`src/rtl/bcd_convert_sched_pkg.sv`:
```
// Shared types and constants for the stopwatch binary-to-BCD conversion scheduler.
package bcd_pkg;

  typedef enum logic [1:0] {
    IDLE   = 2'd0,
    LOAD   = 2'd1,
    SHIFT  = 2'd2,
    FINISH = 2'd3
  } state_e;

  localparam int BCD_MAX         = 9999;
  localparam int BCD_CORR_THRESH = 5;
  localparam int BCD_CORR_ADD    = 3;

endpackage

```
`src/rtl/bcd_convert_sched_if.sv`:
```
// Request/grant and result bundle between the two requesters, the scheduler and the display driver.
interface bcd_convert_sched_if #(
  parameter int WIDTH = 16
);
  logic             req0;
  logic             req1;
  logic [WIDTH-1:0] val0;
  logic [WIDTH-1:0] val1;
  logic             ack0;
  logic             ack1;
  logic             busy;
  logic             done;
  logic             owner;
  logic             overflow;
  logic [3:0]       digit1;
  logic [3:0]       digit2;
  logic [3:0]       digit3;
  logic [3:0]       digit4;

  modport master (
    output req0, req1, val0, val1,
    input  ack0, ack1, busy, done, owner, overflow,
    input  digit1, digit2, digit3, digit4
  );

  modport slave (
    input  req0, req1, val0, val1,
    output ack0, ack1, busy, done, owner, overflow,
    output digit1, digit2, digit3, digit4
  );
endinterface

```
`src/rtl/bcd_convert_sched_dabble_step.sv`:
```
// One double-dabble iteration: add-3 correction on every digit >= 5, then shift in one binary bit.
module bcd_dabble_step
  import bcd_pkg::*;
#(
  parameter int NDIG = 4
) (
  input  logic [4*NDIG-1:0] acc_i,
  input  logic              bit_i,
  output logic [4*NDIG-1:0] acc_o
);

  logic [4*NDIG-1:0] corr;

  always_comb begin
    corr = acc_i;
    for (int d = 0; d < NDIG; d++) begin
      if (acc_i[4*d +: 4] >= 4'(BCD_CORR_THRESH)) begin
        corr[4*d +: 4] = acc_i[4*d +: 4] + 4'(BCD_CORR_ADD);
      end
    end
  end

  assign acc_o = {corr[4*NDIG-2:0], bit_i};

endmodule

```
`src/rtl/bcd_convert_sched.sv`:
```
// Round-robin scheduler feeding a bit-serial shift-and-add-3 converter; results are held
// in output registers for the 7-segment driver.
module bcd_convert_sched
  import bcd_pkg::*;
#(
  parameter int WIDTH = 16,
  parameter int NDIG  = 4
) (
  input  logic               clk,
  input  logic               rst_n,
  bcd_convert_sched_if.slave bus
);

  localparam int CW   = $clog2(WIDTH);
  localparam int ACCW = 4 * NDIG;

  state_e            state_q, state_d;
  logic              grant_q, grant_d;
  logic              last_q, last_d;
  logic [CW-1:0]     cnt_q, cnt_d;
  logic [WIDTH-1:0]  shreg_q, shreg_d;
  logic [ACCW-1:0]   acc_q, acc_d;
  logic              ovfPend_q, ovfPend_d;
  logic [ACCW-1:0]   dig_q, dig_d;
  logic              ovf_q, ovf_d;
  logic              owner_q, owner_d;

  logic [ACCW-1:0]   stepAcc;
  logic [WIDTH-1:0]  capVal;

  bcd_dabble_step #(.NDIG(NDIG)) u_step (
    .acc_i (acc_q),
    .bit_i (shreg_q[WIDTH-1]),
    .acc_o (stepAcc)
  );

  assign capVal = grant_q ? bus.val1 : bus.val0;

  always_comb begin
    state_d   = state_q;
    grant_d   = grant_q;
    last_d    = last_q;
    cnt_d     = cnt_q;
    shreg_d   = shreg_q;
    acc_d     = acc_q;
    ovfPend_d = ovfPend_q;
    dig_d     = dig_q;
    ovf_d     = ovf_q;
    owner_d   = owner_q;
    case (state_q)
      IDLE: begin
        if (bus.req0 || bus.req1) begin
          // On a tie the requester not served last wins; otherwise whoever is asking.
          grant_d = (bus.req0 && bus.req1) ? ~last_q : bus.req1;
          last_d  = grant_d;
          state_d = LOAD;
        end
      end
      LOAD: begin
        shreg_d   = capVal;
        acc_d     = '0;
        cnt_d     = '0;
        ovfPend_d = int'(capVal) > BCD_MAX;
        state_d   = SHIFT;
      end
      SHIFT: begin
        acc_d   = stepAcc;
        shreg_d = shreg_q << 1;
        cnt_d   = cnt_q + 1'b1;
        if (cnt_q == CW'(WIDTH - 1)) begin
          dig_d   = ovfPend_q ? {NDIG{4'd9}} : stepAcc;
          ovf_d   = ovfPend_q;
          owner_d = grant_q;
          state_d = FINISH;
        end
      end
      FINISH: state_d = IDLE;
      default: state_d = IDLE;
    endcase
  end

  always_ff @(posedge clk or negedge rst_n) begin
    if (!rst_n) begin
      state_q   <= IDLE;
      grant_q   <= 1'b0;
      last_q    <= 1'b1;
      cnt_q     <= '0;
      shreg_q   <= '0;
      acc_q     <= '0;
      ovfPend_q <= 1'b0;
      dig_q     <= '0;
      ovf_q     <= 1'b0;
      owner_q   <= 1'b0;
    end else begin
      state_q   <= state_d;
      grant_q   <= grant_d;
      last_q    <= last_d;
      cnt_q     <= cnt_d;
      shreg_q   <= shreg_d;
      acc_q     <= acc_d;
      ovfPend_q <= ovfPend_d;
      dig_q     <= dig_d;
      ovf_q     <= ovf_d;
      owner_q   <= owner_d;
    end
  end

  assign bus.ack0     = (state_q == LOAD) && !grant_q;
  assign bus.ack1     = (state_q == LOAD) && grant_q;
  assign bus.busy     = (state_q != IDLE);
  assign bus.done     = (state_q == FINISH);
  assign bus.owner    = owner_q;
  assign bus.overflow = ovf_q;
  assign bus.digit1   = dig_q[3:0];
  assign bus.digit2   = dig_q[7:4];
  assign bus.digit3   = dig_q[11:8];
  assign bus.digit4   = dig_q[15:12];

endmodule

```
`src/flat_wrapper.sv`:
```
// flat-port wrapper written by rule: the top's interface ports become plain ports
module bcd_convert_sched_flat import bcd_pkg::*;
#(
  parameter int WIDTH = 16,
  parameter int NDIG  = 4
)
  (clk, rst_n, bus_req0, bus_req1, bus_val0, bus_val1, bus_ack0, bus_ack1, bus_busy, bus_done, bus_owner, bus_overflow, bus_digit1, bus_digit2, bus_digit3, bus_digit4);
  bcd_convert_sched_if #(.WIDTH(WIDTH)) bus_i ();
  input  logic clk;
  input  logic rst_n;
  input wire logic [$bits(bus_i.req0)-1:0] bus_req0;
  input wire logic [$bits(bus_i.req1)-1:0] bus_req1;
  input wire logic [$bits(bus_i.val0)-1:0] bus_val0;
  input wire logic [$bits(bus_i.val1)-1:0] bus_val1;
  output wire logic [$bits(bus_i.ack0)-1:0] bus_ack0;
  output wire logic [$bits(bus_i.ack1)-1:0] bus_ack1;
  output wire logic [$bits(bus_i.busy)-1:0] bus_busy;
  output wire logic [$bits(bus_i.done)-1:0] bus_done;
  output wire logic [$bits(bus_i.owner)-1:0] bus_owner;
  output wire logic [$bits(bus_i.overflow)-1:0] bus_overflow;
  output wire logic [$bits(bus_i.digit1)-1:0] bus_digit1;
  output wire logic [$bits(bus_i.digit2)-1:0] bus_digit2;
  output wire logic [$bits(bus_i.digit3)-1:0] bus_digit3;
  output wire logic [$bits(bus_i.digit4)-1:0] bus_digit4;
  assign bus_i.req0 = bus_req0;
  assign bus_i.req1 = bus_req1;
  assign bus_i.val0 = bus_val0;
  assign bus_i.val1 = bus_val1;
  assign bus_ack0 = bus_i.ack0;
  assign bus_ack1 = bus_i.ack1;
  assign bus_busy = bus_i.busy;
  assign bus_done = bus_i.done;
  assign bus_owner = bus_i.owner;
  assign bus_overflow = bus_i.overflow;
  assign bus_digit1 = bus_i.digit1;
  assign bus_digit2 = bus_i.digit2;
  assign bus_digit3 = bus_i.digit3;
  assign bus_digit4 = bus_i.digit4;
  bcd_convert_sched #(.WIDTH(WIDTH), .NDIG(NDIG)) u_core (.clk(clk), .rst_n(rst_n), .bus(bus_i));
endmodule
```
`config.mk`:
```
export PLATFORM = asap7
export DESIGN_NAME = bcd_convert_sched_flat
export DESIGN_NICKNAME = d
export VERILOG_FILES = /design/src/rtl/bcd_convert_sched_pkg.sv /design/src/rtl/bcd_convert_sched_if.sv /design/src/rtl/bcd_convert_sched_dabble_step.sv /design/src/rtl/bcd_convert_sched.sv /design/src/flat_wrapper.sv
export SDC_FILE = /design/constraint.sdc
export NUM_CORES = 1
export LEC_CHECK = 0
export BUFFER_PORTS_ARGS = -buffer_cell BUFx4_ASAP7_75t_R
export CAP_MARGIN = 25
export CORE_ASPECT_RATIO = 1.2
export CORE_MARGIN = 1
export CORE_UTILIZATION = 40
export CORNER = TC
export CTS_BUF_LIST = BUFx8_ASAP7_75t_R
export DETAILED_ROUTE_END_ITERATION = 12
export HOLD_SLACK_MARGIN = 3.0
export PLACE_DENSITY = 0.58
export SETUP_SLACK_MARGIN = 50.0
export SYNTH_ARGS = -nofsm -noshare
export SYNTH_HDL_FRONTEND = slang
export SYNTH_HIERARCHICAL = 1
export SYNTH_MINIMUM_KEEP_SIZE = 0
export SYNTH_SLANG_ARGS = --single-unit
export TNS_END_PERCENT = 10
```
`constraint.sdc`:
```
# times in ps, capacitances in fF
create_clock -name clk -period 400 [get_ports clk]
set_clock_uncertainty 5 [all_clocks]
set_input_delay 20 -clock clk [delete_from_list [all_inputs] [get_ports clk]]
set_output_delay 20 -clock clk [all_outputs]
set_load 0.5 [all_outputs]
```
`asap7_excerpts/config.mk`:
```
# Excerpt of asap7/config.mk
# A value set with ?= is a default, which the design's own settings replace.
export DONT_USE_CELLS          = *x1p*_ASAP7* *xp*_ASAP7*
export DONT_USE_CELLS          += SDF* ICG*
export IO_PLACER_H             ?= M4
export IO_PLACER_V             ?= M5
export MIN_ROUTING_LAYER       ?= M2
export MIN_CLK_ROUTING_LAYER   ?= M4
export MAX_ROUTING_LAYER       ?= M7
```
`asap7_excerpts/tech.lef`:
```
# Excerpt of asap7/lef/asap7_tech_1x_201209.lef
LAYER M1
  TYPE ROUTING ;
  DIRECTION VERTICAL ;
  PITCH 0.036 ;
  WIDTH 0.018 ;
END M1
LAYER M2
  TYPE ROUTING ;
  DIRECTION HORIZONTAL ;
  WIDTH 0.018 ;
  PITCH 0.045 0.036 ;
END M2
LAYER M3
  TYPE ROUTING ;
  DIRECTION VERTICAL ;
  PITCH 0.036 ;
  WIDTH 0.018 ;
END M3
LAYER M4
  TYPE ROUTING ;
  DIRECTION HORIZONTAL ;
  PITCH 0.048 ;
  WIDTH 0.024 ;
END M4
LAYER M5
  TYPE ROUTING ;
  DIRECTION VERTICAL ;
  PITCH 0.048 ;
  WIDTH 0.024 ;
END M5
LAYER M6
  TYPE ROUTING ;
  DIRECTION HORIZONTAL ;
  PITCH 0.064 ;
  WIDTH 0.032 ;
END M6
LAYER M7
  TYPE ROUTING ;
  DIRECTION VERTICAL ;
  PITCH 0.064 ;
  WIDTH 0.032 ;
  TYPE ROUTING ;
  DIRECTION VERTICAL ;
END M7
# Excerpt of asap7/lef/asap7sc7p5t_28_R_1x_220121a.lef
SITE asap7sc7p5t
  CLASS CORE ;
  SIZE 0.054 BY 0.270 ;
END asap7sc7p5t
```
`asap7_excerpts/setRC.tcl`:
```
# Excerpt of asap7/setRC.tcl
# Resistance in kohm and capacitance in fF, per um of wire. Final timing uses extracted values instead.
set_layer_rc -layer M2 -resistance 4.62311E-02 -capacitance 1.84542E-01
set_layer_rc -layer M3 -resistance 3.63251E-02 -capacitance 1.53955E-01
set_layer_rc -layer M4 -resistance 2.03083E-02 -capacitance 1.89434E-01
set_layer_rc -layer M5 -resistance 1.93005E-02 -capacitance 1.71593E-01
set_layer_rc -layer M6 -resistance 1.18619E-02 -capacitance 1.76146E-01
set_layer_rc -layer M7 -resistance 1.25311E-02 -capacitance 1.47030E-01
set_wire_rc -signal -resistance 3.23151E-02 -capacitance 1.73323E-01
set_wire_rc -clock -resistance 5.13971E-02 -capacitance 1.44549E-01
```
`asap7_excerpts/cells.lib`:
```
/* Parts of the Liberty data used for synthesis and timing (excerpt, values as in the source). It
   holds, for a selection of cell families, the type with the most total area after synthesis (run
   1). Some cells of the worst setup path after layout (run 1) are included. Some of that path's
   arcs have their delay table, with only the index points near the path's slews and loads. Further
   tables are examples, with their first few index points only. All files have the units and
   conditions of the first. Everything else is left out. */
/* asap7/lib/NLDM/asap7sc7p5t_AO_RVT_TT_nldm_211120.lib.gz */
library (asap7sc7p5t_AO_RVT_TT_nldm_211120) {
  delay_model : table_lookup;
  capacitive_load_unit (1,ff);
  leakage_power_unit : "1pW";
  time_unit : "1ps";
  voltage_unit : "1V";
  nom_temperature : 25;
  nom_voltage : 0.7;
  operating_conditions (PVT_0P7V_25C) {
    process : 1;
    temperature : 25;
    voltage : 0.7;
  }
  cell (AO21x1_ASAP7_75t_R) {
    area : 0.08748;
    leakage_power () {
      value : 121.333;
    }
    pin (Y) {
      direction : output;
      function : "(A1 * A2) + (B)";
    }
    pin (A1) {
      direction : input;
      capacitance : 0.556025;
      rise_capacitance : 0.556025;
      fall_capacitance : 0.547479;
    }
    pin (A2) {
      direction : input;
      capacitance : 0.57002;
      rise_capacitance : 0.57002;
      fall_capacitance : 0.56961;
    }
    pin (B) {
      direction : input;
      capacitance : 0.570737;
      rise_capacitance : 0.56451;
      fall_capacitance : 0.570737;
    }
  }
}
/* asap7/lib/NLDM/asap7sc7p5t_INVBUF_RVT_TT_nldm_220122.lib.gz */
library (asap7sc7p5t_INVBUF_RVT_TT_nldm_211120) {
  lu_table_template (delay_template_7x7_x1) {
    variable_1 : input_net_transition;
    variable_2 : total_output_net_capacitance;
  }
  cell (BUFx4_ASAP7_75t_R) {
    area : 0.10206;
    pin (Y) {
      direction : output;
      function : "A";
      timing () {
        related_pin : "A";
        timing_sense : positive_unate;
        timing_type : combinational;
        cell_fall (delay_template_7x7_x1) {
          index_1 ("40, 80, 160, 320");
          index_2 ("2.88, 5.76");
          values ( \
            "38.9116, 42.5448", \
            "50.9699, 54.8296", \
            "67.451, 71.7564", \
            "89.6679, 94.5543" \
          );
        }
      }
    }
    pin (A) {
      direction : input;
      capacitance : 0.538751;
      rise_capacitance : 0.538751;
      fall_capacitance : 0.538594;
    }
  }
  cell (BUFx6f_ASAP7_75t_R) {
    area : 0.1458;
    pin (Y) {
      direction : output;
      function : "A";
      timing () {
        related_pin : "A";
        timing_sense : positive_unate;
        timing_type : combinational;
        cell_rise (delay_template_7x7_x1) {
          index_1 ("40, 80, 160");
          index_2 ("23.04, 46.08, 92.16");
          values ( \
            "39.4574, 54.9336, 85.8037", \
            "46.4557, 61.9693, 92.7839", \
            "55.9021, 71.342, 102.21" \
          );
        }
      }
    }
    pin (A) {
      direction : input;
      capacitance : 1.20287;
      rise_capacitance : 1.20169;
      fall_capacitance : 1.20287;
    }
  }
  cell (INVx1_ASAP7_75t_R) {
    area : 0.04374;
    leakage_power () {
      value : 51.1588;
    }
    pin (Y) {
      direction : output;
      function : "!A";
    }
    pin (A) {
      direction : input;
      capacitance : 0.619928;
      rise_capacitance : 0.619928;
      fall_capacitance : 0.619647;
    }
  }
}
/* asap7/lib/NLDM/asap7sc7p5t_SEQ_RVT_TT_nldm_220123.lib */
library (asap7sc7p5t_SEQ_RVT_TT_nldm_220123) {
  lu_table_template (delay_template_7x7) {
    variable_1 : input_net_transition;
    variable_2 : total_output_net_capacitance;
  }
  power_lut_template (passive_power_template_7x1) {
    variable_1 : input_transition_time;
  }
  cell (DFFASRHQNx1_ASAP7_75t_R) {
    area : 0.37908;
    leakage_power () {
      value : 288.555;
    }
    pin (QN) {
      direction : output;
      function : "IQN";
      timing () {
        related_pin : "CLK";
        timing_sense : non_unate;
        timing_type : rising_edge;
        cell_rise (delay_template_7x7) {
          index_1 ("5, 10, 20, 40");
          index_2 ("2.88, 5.76, 11.52");
          values ( \
            "65.0016, 79.1087, 103.387", \
            "66.7304, 80.8384, 105.117", \
            "70.0939, 84.197, 108.496", \
            "75.668, 89.7751, 114.05" \
          );
        }
      }
    }
    pin (CLK) {
      direction : input;
      capacitance : 0.462899;
      rise_capacitance : 0.462899;
      fall_capacitance : 0.461096;
      internal_power () {
        when : "(!D * !RESETN * !SETN * !QN)";
        rise_power (passive_power_template_7x1) {
          index_1 ("5, 10");
          values ( \
            "0.267014, 0.264108" \
          );
        }
      }
    }
    pin (D) {
      direction : input;
      capacitance : 0.561679;
      rise_capacitance : 0.561679;
      fall_capacitance : 0.558755;
    }
    pin (RESETN) {
      direction : input;
      capacitance : 0.73979;
      rise_capacitance : 0.73979;
      fall_capacitance : 0.737324;
    }
    pin (SETN) {
      direction : input;
      capacitance : 1.07945;
      rise_capacitance : 1.07724;
      fall_capacitance : 1.07945;
    }
    ff (IQN,IQNN) {
      clear : "!SETN";
      clocked_on : "CLK";
      next_state : "!D";
      preset : "!RESETN";
    }
  }
}
/* asap7/lib/NLDM/asap7sc7p5t_SIMPLE_RVT_TT_nldm_211120.lib.gz */
library (asap7sc7p5t_SIMPLE_RVT_TT_nldm_211120) {
  lu_table_template (delay_template_7x7_x1) {
    variable_1 : input_net_transition;
    variable_2 : total_output_net_capacitance;
  }
  cell (AND2x2_ASAP7_75t_R) {
    area : 0.08748;
    leakage_power () {
      value : 149.786;
    }
    pin (Y) {
      direction : output;
      function : "(A * B)";
    }
    pin (A) {
      direction : input;
      capacitance : 0.483326;
      rise_capacitance : 0.483326;
      fall_capacitance : 0.470103;
    }
    pin (B) {
      direction : input;
      capacitance : 0.526322;
      rise_capacitance : 0.526025;
      fall_capacitance : 0.526322;
    }
  }
  cell (NOR2x1_ASAP7_75t_R) {
    area : 0.08748;
    pin (Y) {
      direction : output;
      function : "(!A * !B)";
      timing () {
        related_pin : "B";
        timing_sense : negative_unate;
        timing_type : combinational;
        cell_fall (delay_template_7x7_x1) {
          index_1 ("20, 40, 80, 160");
          index_2 ("2.88, 5.76, 11.52, 23.04");
          values ( \
            "19.867, 29.299, 48.0189, 85.2409", \
            "26.2043, 36.3938, 55.0684, 92.5107", \
            "35.1044, 48.7026, 69.7167, 107.044", \
            "47.2917, 66.0905, 94.0984, 135.964" \
          );
        }
      }
    }
    pin (A) {
      direction : input;
      capacitance : 1.00136;
      rise_capacitance : 0.963743;
      fall_capacitance : 1.00136;
    }
    pin (B) {
      direction : input;
      capacitance : 1.01718;
      rise_capacitance : 1.01718;
      fall_capacitance : 1.01471;
    }
  }
}
```
# Word-level counts from Yosys, hierarchy flattened
# Index checks and enable logic that the tools add are counted.
[totals]
ff_bits = 59
input_bits = 36
out_inout_bits = 22
word_cells = 51
[op_classes]
n_addsub = 5
order_cmp = 5
n_eq_ne = 6
n_mux = 13
bitwise_logic = 1
reduce_logical = 11
[ops]
columns = ["operator", "n"]
rows = [
  ["one-hot mux 16 bit (2 select lines)", 2],
  ["two-way mux 16 bit", 2],
  ["greater-or-equal comparator 4 x 3 -> 1 bit, second input constant", 4],
  ["greater-than comparator 16 x 14 -> 1 bit, second input constant", 1],
  ["adder 4 x 2 -> 4 bit, second input constant", 3],
  ["two-way mux 4 bit", 3],
  ["one-hot mux 2 bit (4 select lines)", 1],
  ["one-hot mux 4 bit (2 select lines)", 1],
  ["AND reduction 2 bit", 3],
  ["adder 4 x 1 -> 4 bit, second input constant", 1],
  ["equality test 2 bit, second input constant", 2],
  ["equality test 4 bit, second input constant", 1],
  ["two-way mux 2 bit", 2],
  ["inequality test 2 x 1 -> 1 bit, second input constant", 2],
  ["nonzero test 2 bit", 2],
  ["adder 3 x 2 -> 3 bit, second input constant", 1],
  ["logical AND 1 bit", 3],
  ["two-way mux 3 bit", 1],
  ["equality test 2 x 1 -> 1 bit, second input constant", 1],
  ["zero test 2 bit", 1],
  ["zero test 1 bit", 1],
  ["logical OR 1 bit", 1],
  ["two-way mux 1 bit", 1],
  ["inverter 1 bit", 1],
]

# Depth between registers and ports, before layout
# Gate-level depths: netlist (run 1).
[logic_depth]
depth_word = 3
depth_mapped = 7

# Cells and area by module
# Netlist (run 1), hierarchy kept.
[by_module_without_submodules]
columns = ["module", "n_inst", "cells_each", "area_per_inst_um2"]
rows = [
  ["bcd_convert_sched", 1, 359, 48.508],
  ["bcd_dabble_step", 1, 49, 4.738],
]

# Worst setup path before layout (run 1)
# OpenSTA, ideal clock, no wires.
[synth_path]
kind = "reg-to-reg"
start = "register u_core.cnt_q[0]"
end = "register u_core.dig_q[11]"
setup_ps = 8.4
t_arrival_ps = 240.3
t_required_ps = 386.6
path_slack_ps = 146.3
stages_incl_launch_ff = 6
period_less_slack_ps = 253.7
path_cell_list = "DFFASRHQNx1 > OR3x1 > OR4x2 > BUFx6f > OR3x1 > OA21x2"
[synth_via]
elab_chain_cells = 2
[synth_lines]
columns = ["item", "line", "rtl"]
rows = [
  ["from (decl)", "bcd_convert_sched.sv:20", "logic [CW-1:0] cnt_q, cnt_d;"],
  ["from (signal assigned)", "bcd_convert_sched.sv:98", "cnt_q <= cnt_d;"],
  ["equality test 4 bit", "bcd_convert_sched.sv:70", "if (cnt_q == CW'(WIDTH - 1)) begin"],
  ["AND reduction 2 bit (no line)", "n/a", ""],
  ["to (signal assigned)", "bcd_convert_sched.sv:102", "dig_q <= dig_d;"],
  ["to (decl)", "bcd_convert_sched.sv:24", "logic [ACCW-1:0] dig_q, dig_d;"],
]
# No other way between the ends.
# A chain may end at the register's enable or synchronous reset.

# Final worst setup path (run 1)
[layout_path]
start = "register u_core.state_q[1]"
end = "output bus_done"
[layout_via]
elab_chain_cells = 1
[layout_lines]
columns = ["item", "line", "rtl"]
rows = [
  ["from (decl)", "bcd_convert_sched.sv:17", "state_e state_q, state_d;"],
  ["from (signal assigned)", "bcd_convert_sched.sv:95", "state_q <= state_d;"],
  ["equality test 2 bit", "bcd_convert_sched.sv:111", "assign bus.done = (state_q == FINISH);"],
  ["to (decl)", "flat_wrapper.sv:18", "output wire logic [$bits(bus_i.done)-1:0] bus_done;"],
]
# No other way between the ends.

# Use of the excerpt's cells after synthesis (run 1)
[synth_cell_usage]
columns = ["cell_type", "n", "total_area_um2"]
rows = [
  ["DFFASRHQNx1", 59, 22.366],
  ["AO21x1", 66, 5.774],
  ["INVx1", 60, 2.624],
  ["AND2x2", 29, 2.537],
  ["NOR2x1", 23, 2.012],
  ["BUFx6f", 1, 0.146],
  ["types not in the excerpt (28)", 170, 17.788],
  ["total", 408, 53.246],
]

# Slew, load and delay along the final worst setup path (run 1)
# Extracted parasitics: loads include the wires, and delays are computed at the effective capacitance, not at the whole load.
[layout_path_start]
kind = "reg-to-output"
launch_clock_arrival_ps = 51.8
[layout_arcs]
columns = ["cell_type", "pins", "edge_in_out", "wire_delay_in_ps", "in_slew_ps", "load_fF", "cell_delay_ps", "t_out_ps"]
rows = [
  ["DFFASRHQNx1", "CLK to QN", "rise to rise", 0.0, 14.1, 3.10, 69.1, 121.0],
  ["BUFx6f", "A to Y", "rise to rise", 0.1, 41.6, 41.65, 44.8, 165.9],
  ["NOR2x1", "B to Y", "rise to fall", 1.7, 74.5, 10.46, 62.9, 230.5],
  ["BUFx4", "A to Y", "fall to fall", 0.7, 88.3, 0.66, 49.7, 280.8],
]
[layout_capture]
t_arrival_ps = 280.9
t_required_ps = 375.0
path_slack_ps = 94.1

==> impl_metrics.tcl, run 1 <==
set metrics [dict create \
    p_switching_w 0.000376 \
    path_clk_slew_ps 14 \
    use_m4_pct 2.72 \
    ant_nets 0 \
    switching_share_pct 41.0 \
    placed_cells 596 \
    synth_cell_types 34 \
    nNetsFinal 557 \
    syn_area_um2 53.2 \
    power.total_w 0.000916 \
    syn_to_final_growth_pct 22.7 \
    via_count 3912 \
    cp_slowest_cell "DFFASRHQNx1" \
    end_kind "primary output" \
    die_h_um 14.6 \
    wl_um 1080 \
    synth_area_leaders "DFFASRHQNx1, AO21x1, AO22x1" \
    syn_area_per_cell_um2 0.131 \
    yosysSeqAreaShare_pct 42.0 \
    via_per_inst 6.34 \
    grt_pass1_wl_um 1760 \
    numCtsBuffers 9 \
    required_ps 375 \
    synth-async-reset-ratio_pct 100 \
    grt_max_degree 60 \
    cts_tree "done" \
    timing.critical_path.buf_inv 2 \
    clkLatencyLatePin_ps 53 \
    path_max_fanout 52 \
    maxCapViolCount 0 \
    finalSetupTns_ps 0 \
    clk_path_buf_depth 2 \
    finalNonFillerCells 617 \
    grt_pass1_vias 3700 \
    start_util_pct 40.9 \
    comb_power_share_pct 55.5 \
    postCtsSetupRepairBufs 0 \
    tightest_slew_ps 158 \
    clock-sinks 59 \
    p_clk_share_pct 16.3 \
    multi_input_area_um2 26.0 \
    relSlewSlack_pct 50.5 \
    ir_drop_mv 4.30 \
    use_m3_pct 15.4 \
    drive_gt1_share_pct 33.1 \
    drv_slew 0 \
    grt.busiest_layer "M2" \
    num_rows 46 \
    nFillCells 750 \
    h-tree-depth 3 \
    cp_top_family "buffers and inverters" \
    min_path_type "input port to flop" \
    coreArea_um2 130 \
    root_buffer "BUFx8" \
    track_usage_pct 7.54 \
    crit_chain "BUFx6f, NOR2x1, BUFx4" \
    powerDensity_nw_per_um2 14000 \
    drtIter0Drc 83 \
    dieArea_um2 183 \
    synthTopCellsByCount "AO21x1, INVx1, DFFASRHQNx1" \
    synth-seq-cells 59 \
    route.detailed.drc 0 \
    ios 58 \
    die_width_um 12.5 \
    rsz0062_at_grt "false" \
    fin_crit_sh_pct 76.5 \
    ys.flop_type "DFFASRHQNx1" \
    regArea_um2 22.4 \
    seq_power_share_pct 28.3 \
    finalSetupViolCount 0 \
    synthCells 408 \
    gr-total-overflow 0 \
    wire_per_inst_um 1.76 \
    yosysMostFrequentCell "AO21x1" \
    intPower_w 0.000541 \
    slowest_delay_ps 69 \
    diodes 0 \
    fmax_ghz 3.27 \
    port_buffers 57 \
    crit_type "flop to primary output" \
    first_pass_iters 4 \
    critPathArrivalTime_ps 281 \
    leakage_nw 49.9 \
    dpl.hpwl_um 767 \
    outcome "completed" \
    period_needed_ps 306 \
    hold_violations 0 \
    grt_use_m2_pct 16.5 \
    yosysWarningCount 34 \
    synth_top_area_share_pct 42.0 \
    finalWeightedCongestion 0.521 \
    synth_largest_area_cell "DFFASRHQNx1" \
    cp-start-kind "flop" \
]
==> flip-flops by register name (all words and copies together) (netlist names) <==
register and flops:
u_core/acc_q 16, u_core/bus.overflow 1, u_core/bus.owner 1, u_core/cnt_q 4
u_core/dig_q 16, u_core/grant_q 1, u_core/last_q 1, u_core/ovfPend_q 1
u_core/shreg_q 16, u_core/state_q 2
==> repair_timing <==
item | 4_1_cts | 5_1_grt
gates resized for setup | 0 | 0
endpoints found under the setup margin | 0 | 0
hold buffers | 5 | 1
endpoints found under the hold margin | 61 | 5
==> final cells by class <==
type                            instances  share of cell area [%]
Inverter                               66                    4.58
Clock buffer                            9                    2.41
Multi-Input combinational cell        258                    39.8
Timing Repair Buffer                   68                    10.3
Clock inverter                          6                   0.603
Tie cell                               59                    3.95
Sequential cell                        59                    34.2
Tap cell                               92                    4.11
==> cells by family after synthesis <==
group / after synthesis / share of synthesized area (%)
xor+xnor: 5 / 1.51
simple gates: 101 / 16.8
buf+inv: 90 / 9.12
compound gates: 152 / 30.5
flops: 59 / 42.0
other cells: 1 / 0.0821
==> path summary, 6_finish.rpt <==
| kind | from | to | slack [ps] | cells past startpoint |
|---|---|---|---|---|
| hold / removal | bus_req1 | u_core/grant_q | 7 | 4 |
| setup reg to reg | u_core/cnt_q[0] | u_core/dig_q[2] | 106 | 4 |
| setup / recovery | u_core/state_q[1] | bus_done | 94 | 3 |
| max in group asynchronous | rst_n | u_core/last_q | 291 | 3 |
| min in group asynchronous | rst_n | u_core/shreg_q[9] | 15 | 3 |
| hold reg to reg | u_core/shreg_q[0] | u_core/shreg_q[0] | 53 | 1 |
==> routing by layer <==
layer / routed length [um] / part of all wire, %
M7: 0 / 0
M6: 0 / 0
M5: 26 / 2.4
M4: 80 / 7.4
M3: 555 / 51
M2: 421 / 39
==> worst reg2reg max path: cells and delay by family (launching register included) <==
family / cells / stage delay, ps
AND/OR/NAND/NOR: 3 / 175
flip-flops: 1 / 79
AO/OA/AOI/OAI: 1 / 17
==> layout by cell type, fill, tap and decap left out, types with 12 or more instances in the layout <==
| cell | Yosys | final |
|---|---|---|
| TIEHIx1 | 1 | 59 |
| OA21x2 | 21 | 21 |
| INVx1 | 60 | 60 |
| BUFx4 | 0 | 57 |
| AND3x1 | 15 | 15 |
| AO21x1 | 66 | 66 |
| DFFASRHQNx1 | 59 | 59 |
| NOR2x1 | 23 | 23 |
| NAND2x1 | 12 | 12 |
| AO22x1 | 20 | 20 |
| OA211x2 | 18 | 18 |
| AND2x2 | 29 | 29 |
==> power by group through the flow <==
stage / Sequential (W) / Combinational, W / Clock, W
final: 0.000259 / 0.000508 / 0.000149
after global routing: 0.000263 / 0.000538 / 0.000157
after CTS: 0.000260 / 0.000511 / 0.000151
after detailed placement: 0.000263 / 0.000509 / 0
after global placement: 0.000262 / 0.000504 / 0
after floorplan: 0.000253 / 0.000450 / 0
==> per-stage QoR <==
| stage | utilization [%] | worst slack [ps] | hold WS [ps] | instance area, um2 |
|---|---|---|---|---|
| after floorplan | - | 146 | -11.7 | 55.8 |
| after global placement | 48.4 | 113 | 44.0 | 62.9 |
| final | 50.2 | 94.1 | 6.56 | 65.3 |
| after CTS | 50.1 | 85.5 | 3.65 | 65.2 |
| after global routing | 50.2 | 87.2 | 5.18 | 65.3 |
| after detailed placement | 48.4 | 108 | 45.1 | 62.9 |
No activity file was read; power rests on OpenSTA's default activity.
==> inputs of run 2 (changes only) <==
clock period = 318 ps   (was 400 ps; I/O delays follow)
==> impl_metrics.tcl, run 2 (synthesized netlist as in run 1, its figures left out) <==
set metrics [dict create \
    crit_end "u_core/dig_q[3]" \
    path_clk_slew_ps 14 \
    cp_slowest_cell "OR4x2" \
    hold_ws_ps 3.75 \
    cts_tree "done" \
    first_pass_iters 3 \
    critPathArrivalTime_ps 306 \
    switching_share_pct 39.2 \
    timing.rr.start "u_core/state_q[1]" \
    seq_power_share_pct 26.9 \
    drive_gt1_share_pct 34.1 \
    diodes 0 \
    reg_top3 "u_core/acc_q x16, u_core/dig_q x16, u_core/shreg_q x16" \
    route.m3.wl_um 545 \
    coreArea_um2 130 \
    timing.critical_path.buf_inv 1 \
    crit_path_start "u_core/state_q[1]" \
    final_cell_mix "AO21x1, INVx1, DFFASRHQNx1, TIEHIx1, BUFx4" \
    fmax_ghz 3.77 \
    p_clk_share_pct 18.5 \
    grt_pass1_vias 3826 \
    wl_m4_um 91 \
    p_switching_w 0.000471 \
    placed_cells 599 \
    period_needed_ps 265 \
    ios 58 \
    dieArea_um2 183 \
    worstHoldStart "bus_req1" \
    port_buffers 57 \
    rsz0062_at_grt "true" \
    num_rows 46 \
    cp_num_cells 4 \
    drv_slew 0 \
    finalSetupViolCount 0 \
    regToRegEndpoint "u_core/dig_q[3]" \
    power.total_w 0.00120 \
    crit_type "flop to flop" \
    maxCapViolCount 0 \
    gr-total-overflow 0 \
    syn_to_final_growth_pct 24.7 \
    start_util_pct 40.9 \
    grt_pass1_wl_um 1780 \
    via_per_inst 6.39 \
    hold_violations 0 \
    worst-r2r-cell-count 4 \
    min_path_type "input port to flop" \
    m2_length_um 436 \
    root_buffer "BUFx8" \
    ir_drop_mv 6.13 \
    die_width_um 12.5 \
    slowest_delay_ps 74 \
    wl_um 1100 \
    hold_depth 4 \
    h-tree-depth 3 \
    nNetsFinal 563 \
    die_h_um 14.6 \
    route.detailed.drc 0 \
    ant_nets 0 \
    rrSetupSlack_ps 53 \
    leakage_nw 51.6 \
    finalWeightedCongestion 0.536 \
    wire_per_inst_um 1.76 \
    highest_layer "M5" \
    track_usage_pct 7.61 \
    finalNonFillerCells 623 \
    end_kind "flop" \
    cp_top_family "simple AND/OR/NAND/NOR gates" \
    outcome "completed" \
    clkLatencyLatePin_ps 52 \
    crit_chain "BUFx10, OR4x2, OR3x1, OA21x2" \
    clock-sinks 59 \
    intPower_w 0.000731 \
    required_ps 359 \
    drtIter0Drc 99 \
    finalSetupTns_ps 0 \
    final_common_cell "AO21x1" \
    tightest_slew_ps 140 \
    cp-start-kind "flop" \
    fin_crit_sh_pct 83.4 \
    comb_power_share_pct 54.6 \
    relSlewSlack_pct 56.1 \
    via_count 3982 \
    powerDensity_nw_per_um2 18100 \
    path_max_fanout 52 \
    grt_max_degree 53 \
    clk_path_buf_depth 2 \
    numCtsBuffers 9 \
    dpl.hpwl_um 758 \
]
==> run 2: cell count changes in the layout (fill, tap and decap cells not counted), sizes merged <==
| cell | change |
|---|---|
| INV | -4 |
| BUF | +10 |
==> run 2: through the flow <==
step | setup slack, ps | utilization [%] | instance area (um2)
3_5_place_dp | 43.5 | 48.6 | 63.2
2_1_floorplan | 64.3 | - | 55.8
4_1_cts | 47.6 | 51.0 | 66.3
6_report | 52.9 | 51.0 | 66.4
3_3_place_gp | 51.2 | 48.6 | 63.2
5_1_grt | 45.4 | 51.0 | 66.4
==> run 2: final cells by class <==
| type | count | area [um2] |
|---|---|---|
| Clock buffer | 13 | 2.27 |
| Clock inverter | 2 | 0.117 |
| Fill cell | 756 | 63.7 |
| Inverter | 66 | 3.02 |
| Multi-Input combinational cell | 258 | 26.0 |
| Sequential cell | 59 | 22.4 |
| Tap cell | 92 | 2.68 |
| Tie cell | 59 | 2.58 |
| Timing Repair Buffer | 74 | 7.33 |
==> run 2: routing by layer <==
metal	GRT usage [%]	vias to the layer above
M3	15.5	187
M4	2.79	28
M6	0	0
M2	16.7	2208
M7	0	-
M5	2.25	0
M1	-	1559
==> run 2: how the worst min path moves through the flow <==
stage / slack (ps) / to
finish: 4 / u_core/grant_q
floorplan: -16 / u_core/last_q
detailed placement: 42 / u_core/shreg_q[8]
CTS: 3 / u_core/grant_q
global route: 4 / u_core/grant_q
global placement: 40 / u_core/shreg_q[8]
==> run 2: power groups by stage <==
| stage | Clock, W | Combinational, W | Sequential, W |
|---|---|---|---|
| after global routing | 0.000232 | 0.000694 | 0.000328 |
| after floorplan | 0 | 0.000566 | 0.000318 |
| after CTS | 0.000224 | 0.000654 | 0.000326 |
| final | 0.000222 | 0.000656 | 0.000324 |
| after detailed placement | 0 | 0.000642 | 0.000331 |
| after global placement | 0 | 0.000638 | 0.000330 |
==> run 2: worst reg2reg max path, stage delays in order (launching register included) <==
cell and delay [ps]:
DFFASRHQNx1 71, BUFx10 46, OR4x2 76, OR3x1 42, OA21x2 18
==> run 2: repair_timing <==
item / in CTS / in global routing
setup buffers: 2 / 1
setup endpoints to repair: 4 / 16
hold endpoints to repair: 61 / 0
hold buffers: 6 / 0
cloned: 0 / 0
resized for setup: 2 / 1
pin swaps: 1 / 0
==> inputs of run 3 (changes only) <==
PLACE_DENSITY = 0.6   (was 0.58)
clock period = 215 ps   (was 318 ps; I/O delays follow)
==> impl_metrics.tcl, run 3 (synthesized netlist as in run 1, its figures left out) <==
set metrics [dict create \
    route.detailed.drc 0 \
    drv_slew 0 \
    port_buffers 57 \
    required_ps 199 \
    p_clk_share_pct 14.0 \
    gr-total-overflow 0 \
    grt_pass1_wl_um 1970 \
    h-tree-depth 3 \
    reg_top3 "u_core/acc_q x16, u_core/dig_q x16, u_core/shreg_q x16" \
    rsz0062_at_grt "true" \
    via_count 4287 \
    drtIter0Drc 92 \
    intPower_w 0.00133 \
    crit_path_start "u_core/grant_q" \
    regToRegEndpoint "u_core/dig_q[3]" \
    numCtsBuffers 9 \
    wire_per_inst_um 1.77 \
    finalWeightedCongestion 0.529 \
    grt_pass1_vias 4106 \
    clk_path_buf_depth 2 \
    ir_drop_mv 8.40 \
    die_h_um 14.6 \
    hold_violations 0 \
    relSlewSlack_pct 64.8 \
    ant_nets 0 \
    period_needed_ps 241 \
    cts_tree "done" \
    dieArea_um2 183 \
    syn_to_final_growth_pct 41.5 \
    timing.rr.start "u_core/cnt_q[1]" \
    die_width_um 12.5 \
    powerDensity_nw_per_um2 28200 \
    final_area_um2 75.3 \
    comb_power_share_pct 63.4 \
    critPathArrivalTime_ps 225 \
    end_kind "primary output" \
    maxCapViolCount 0 \
    dpl.hpwl_um 843 \
    drive_gt1_share_pct 44.2 \
    clock-sinks 59 \
    failed_checks "negative setup slack" \
    finalSetupTns_ps -754 \
    tightest_slew_ps 113 \
    postLayoutCoreUtil_pct 57.9 \
    path_clk_slew_ps 14 \
    final_cell_mix "AO21x1, DFFASRHQNx1, TIEHIx1" \
    start_util_pct 40.9 \
    via_per_inst 6.20 \
    track_usage_pct 8.50 \
    switching_share_pct 37.4 \
    final_common_cell "AO21x1" \
    fmax_ghz 4.15 \
    cp-start-kind "flop" \
    root_buffer "BUFx8" \
    diodes 0 \
    crit_type "flop to primary output" \
    num_rows 46 \
    worst-r2r-cell-count 4 \
    nNetsFinal 631 \
    leakage_nw 66.9 \
    rrSetupSlack_ps -23 \
    fin_crit_sh_pct 112 \
    path_max_fanout 3 \
    outcome "finished with violations" \
    postPlaceCellArea_um2 67.8 \
    wl_um 1220 \
    finalSetupViolCount 56 \
    min_path_type "input port to flop" \
    clkLatencyLatePin_ps 52 \
    p_switching_w 0.000796 \
    seq_power_share_pct 22.6 \
    layout_setup_ws_ps -25.7 \
    crit_end "bus_ack1" \
    ios 58 \
    grt_max_degree 29 \
    first_pass_iters 3 \
    coreArea_um2 130 \
]
[run 3: changes by cell type in the layout (fill, tap and decap cells not counted), sizes merged]
cell / change
BUF: +66
INV: +2
[run 3: repair_timing]
item,in CTS,in global routing
cloned,3,0
setup endpoints to repair,66,81
pin swaps,10,12
gates resized for setup,44,26
setup buffers,14,6
endpoints found under the hold margin,26,0
hold buffers,8,0
[run 3: critical path: stages (launching register included)]
cell         delay, ps
DFFASRHQNx1         71
INVx1               21
BUFx3               22
AND3x2              32
BUFx4               26
[run 3: how the worst min path moves through the flow]
stage / start / to / slack [ps] / cells after the start
final: bus_val0[9] / u_core/ovfPend_q / 4 / 4
after global routing: bus_val1[0] / u_core/shreg_q[0] / 5 / 4
after CTS: bus_val0[9] / u_core/ovfPend_q / 3 / 4
after detailed placement: rst_n / u_core/shreg_q[9] / 18 / 1
after global placement: rst_n / u_core/shreg_q[9] / 20 / 1
after floorplan: rst_n / u_core/last_q / -21 / 0
[run 3: power groups by stage]
stage          logic [W]  clock network [W]  registers, W
6_report         0.00135           0.000298      0.000480
5_1_grt          0.00141           0.000312      0.000487
4_1_cts          0.00127           0.000300      0.000478
3_5_place_dp     0.00111                  0      0.000483
3_3_place_gp     0.00110                  0      0.000481
2_1_floorplan   0.000837                  0      0.000471
[run 3: layout make-up]
cell class,instances,area (um2)
fillers,727,54.8
multi-input cells,258,26.7
flip-flops and latches,59,22.4
repair buffers,142,15.7
inverters,66,3.12
well taps,92,2.68
tie cells,59,2.58
clock buffers,11,1.92
clock inverters,4,0.219
[run 3: layer usage]
layer	vias up	wire length, um	track usage, %
M1	1695	-	-
M2	2366	450	18.3
M3	197	641	17.9
M4	29	100	2.83
M5	0	28	2.29
M6	0	0	0
M7	-	0	0
[run 3: through the flow]
step / hold slack [ps] / power [W] / setup slack (ps) / std cells
after floorplan: -20.9 / 0.00131 / -32.6 / 466
after global placement: 19.5 / 0.00158 / -17.3 / 645
after detailed placement: 18.1 / 0.00159 / -22.8 / 645
after CTS: 3.08 / 0.00205 / -26.9 / 685
after global routing: 4.66 / 0.00221 / -34.6 / 691
final: 3.73 / 0.00213 / -25.7 / 691
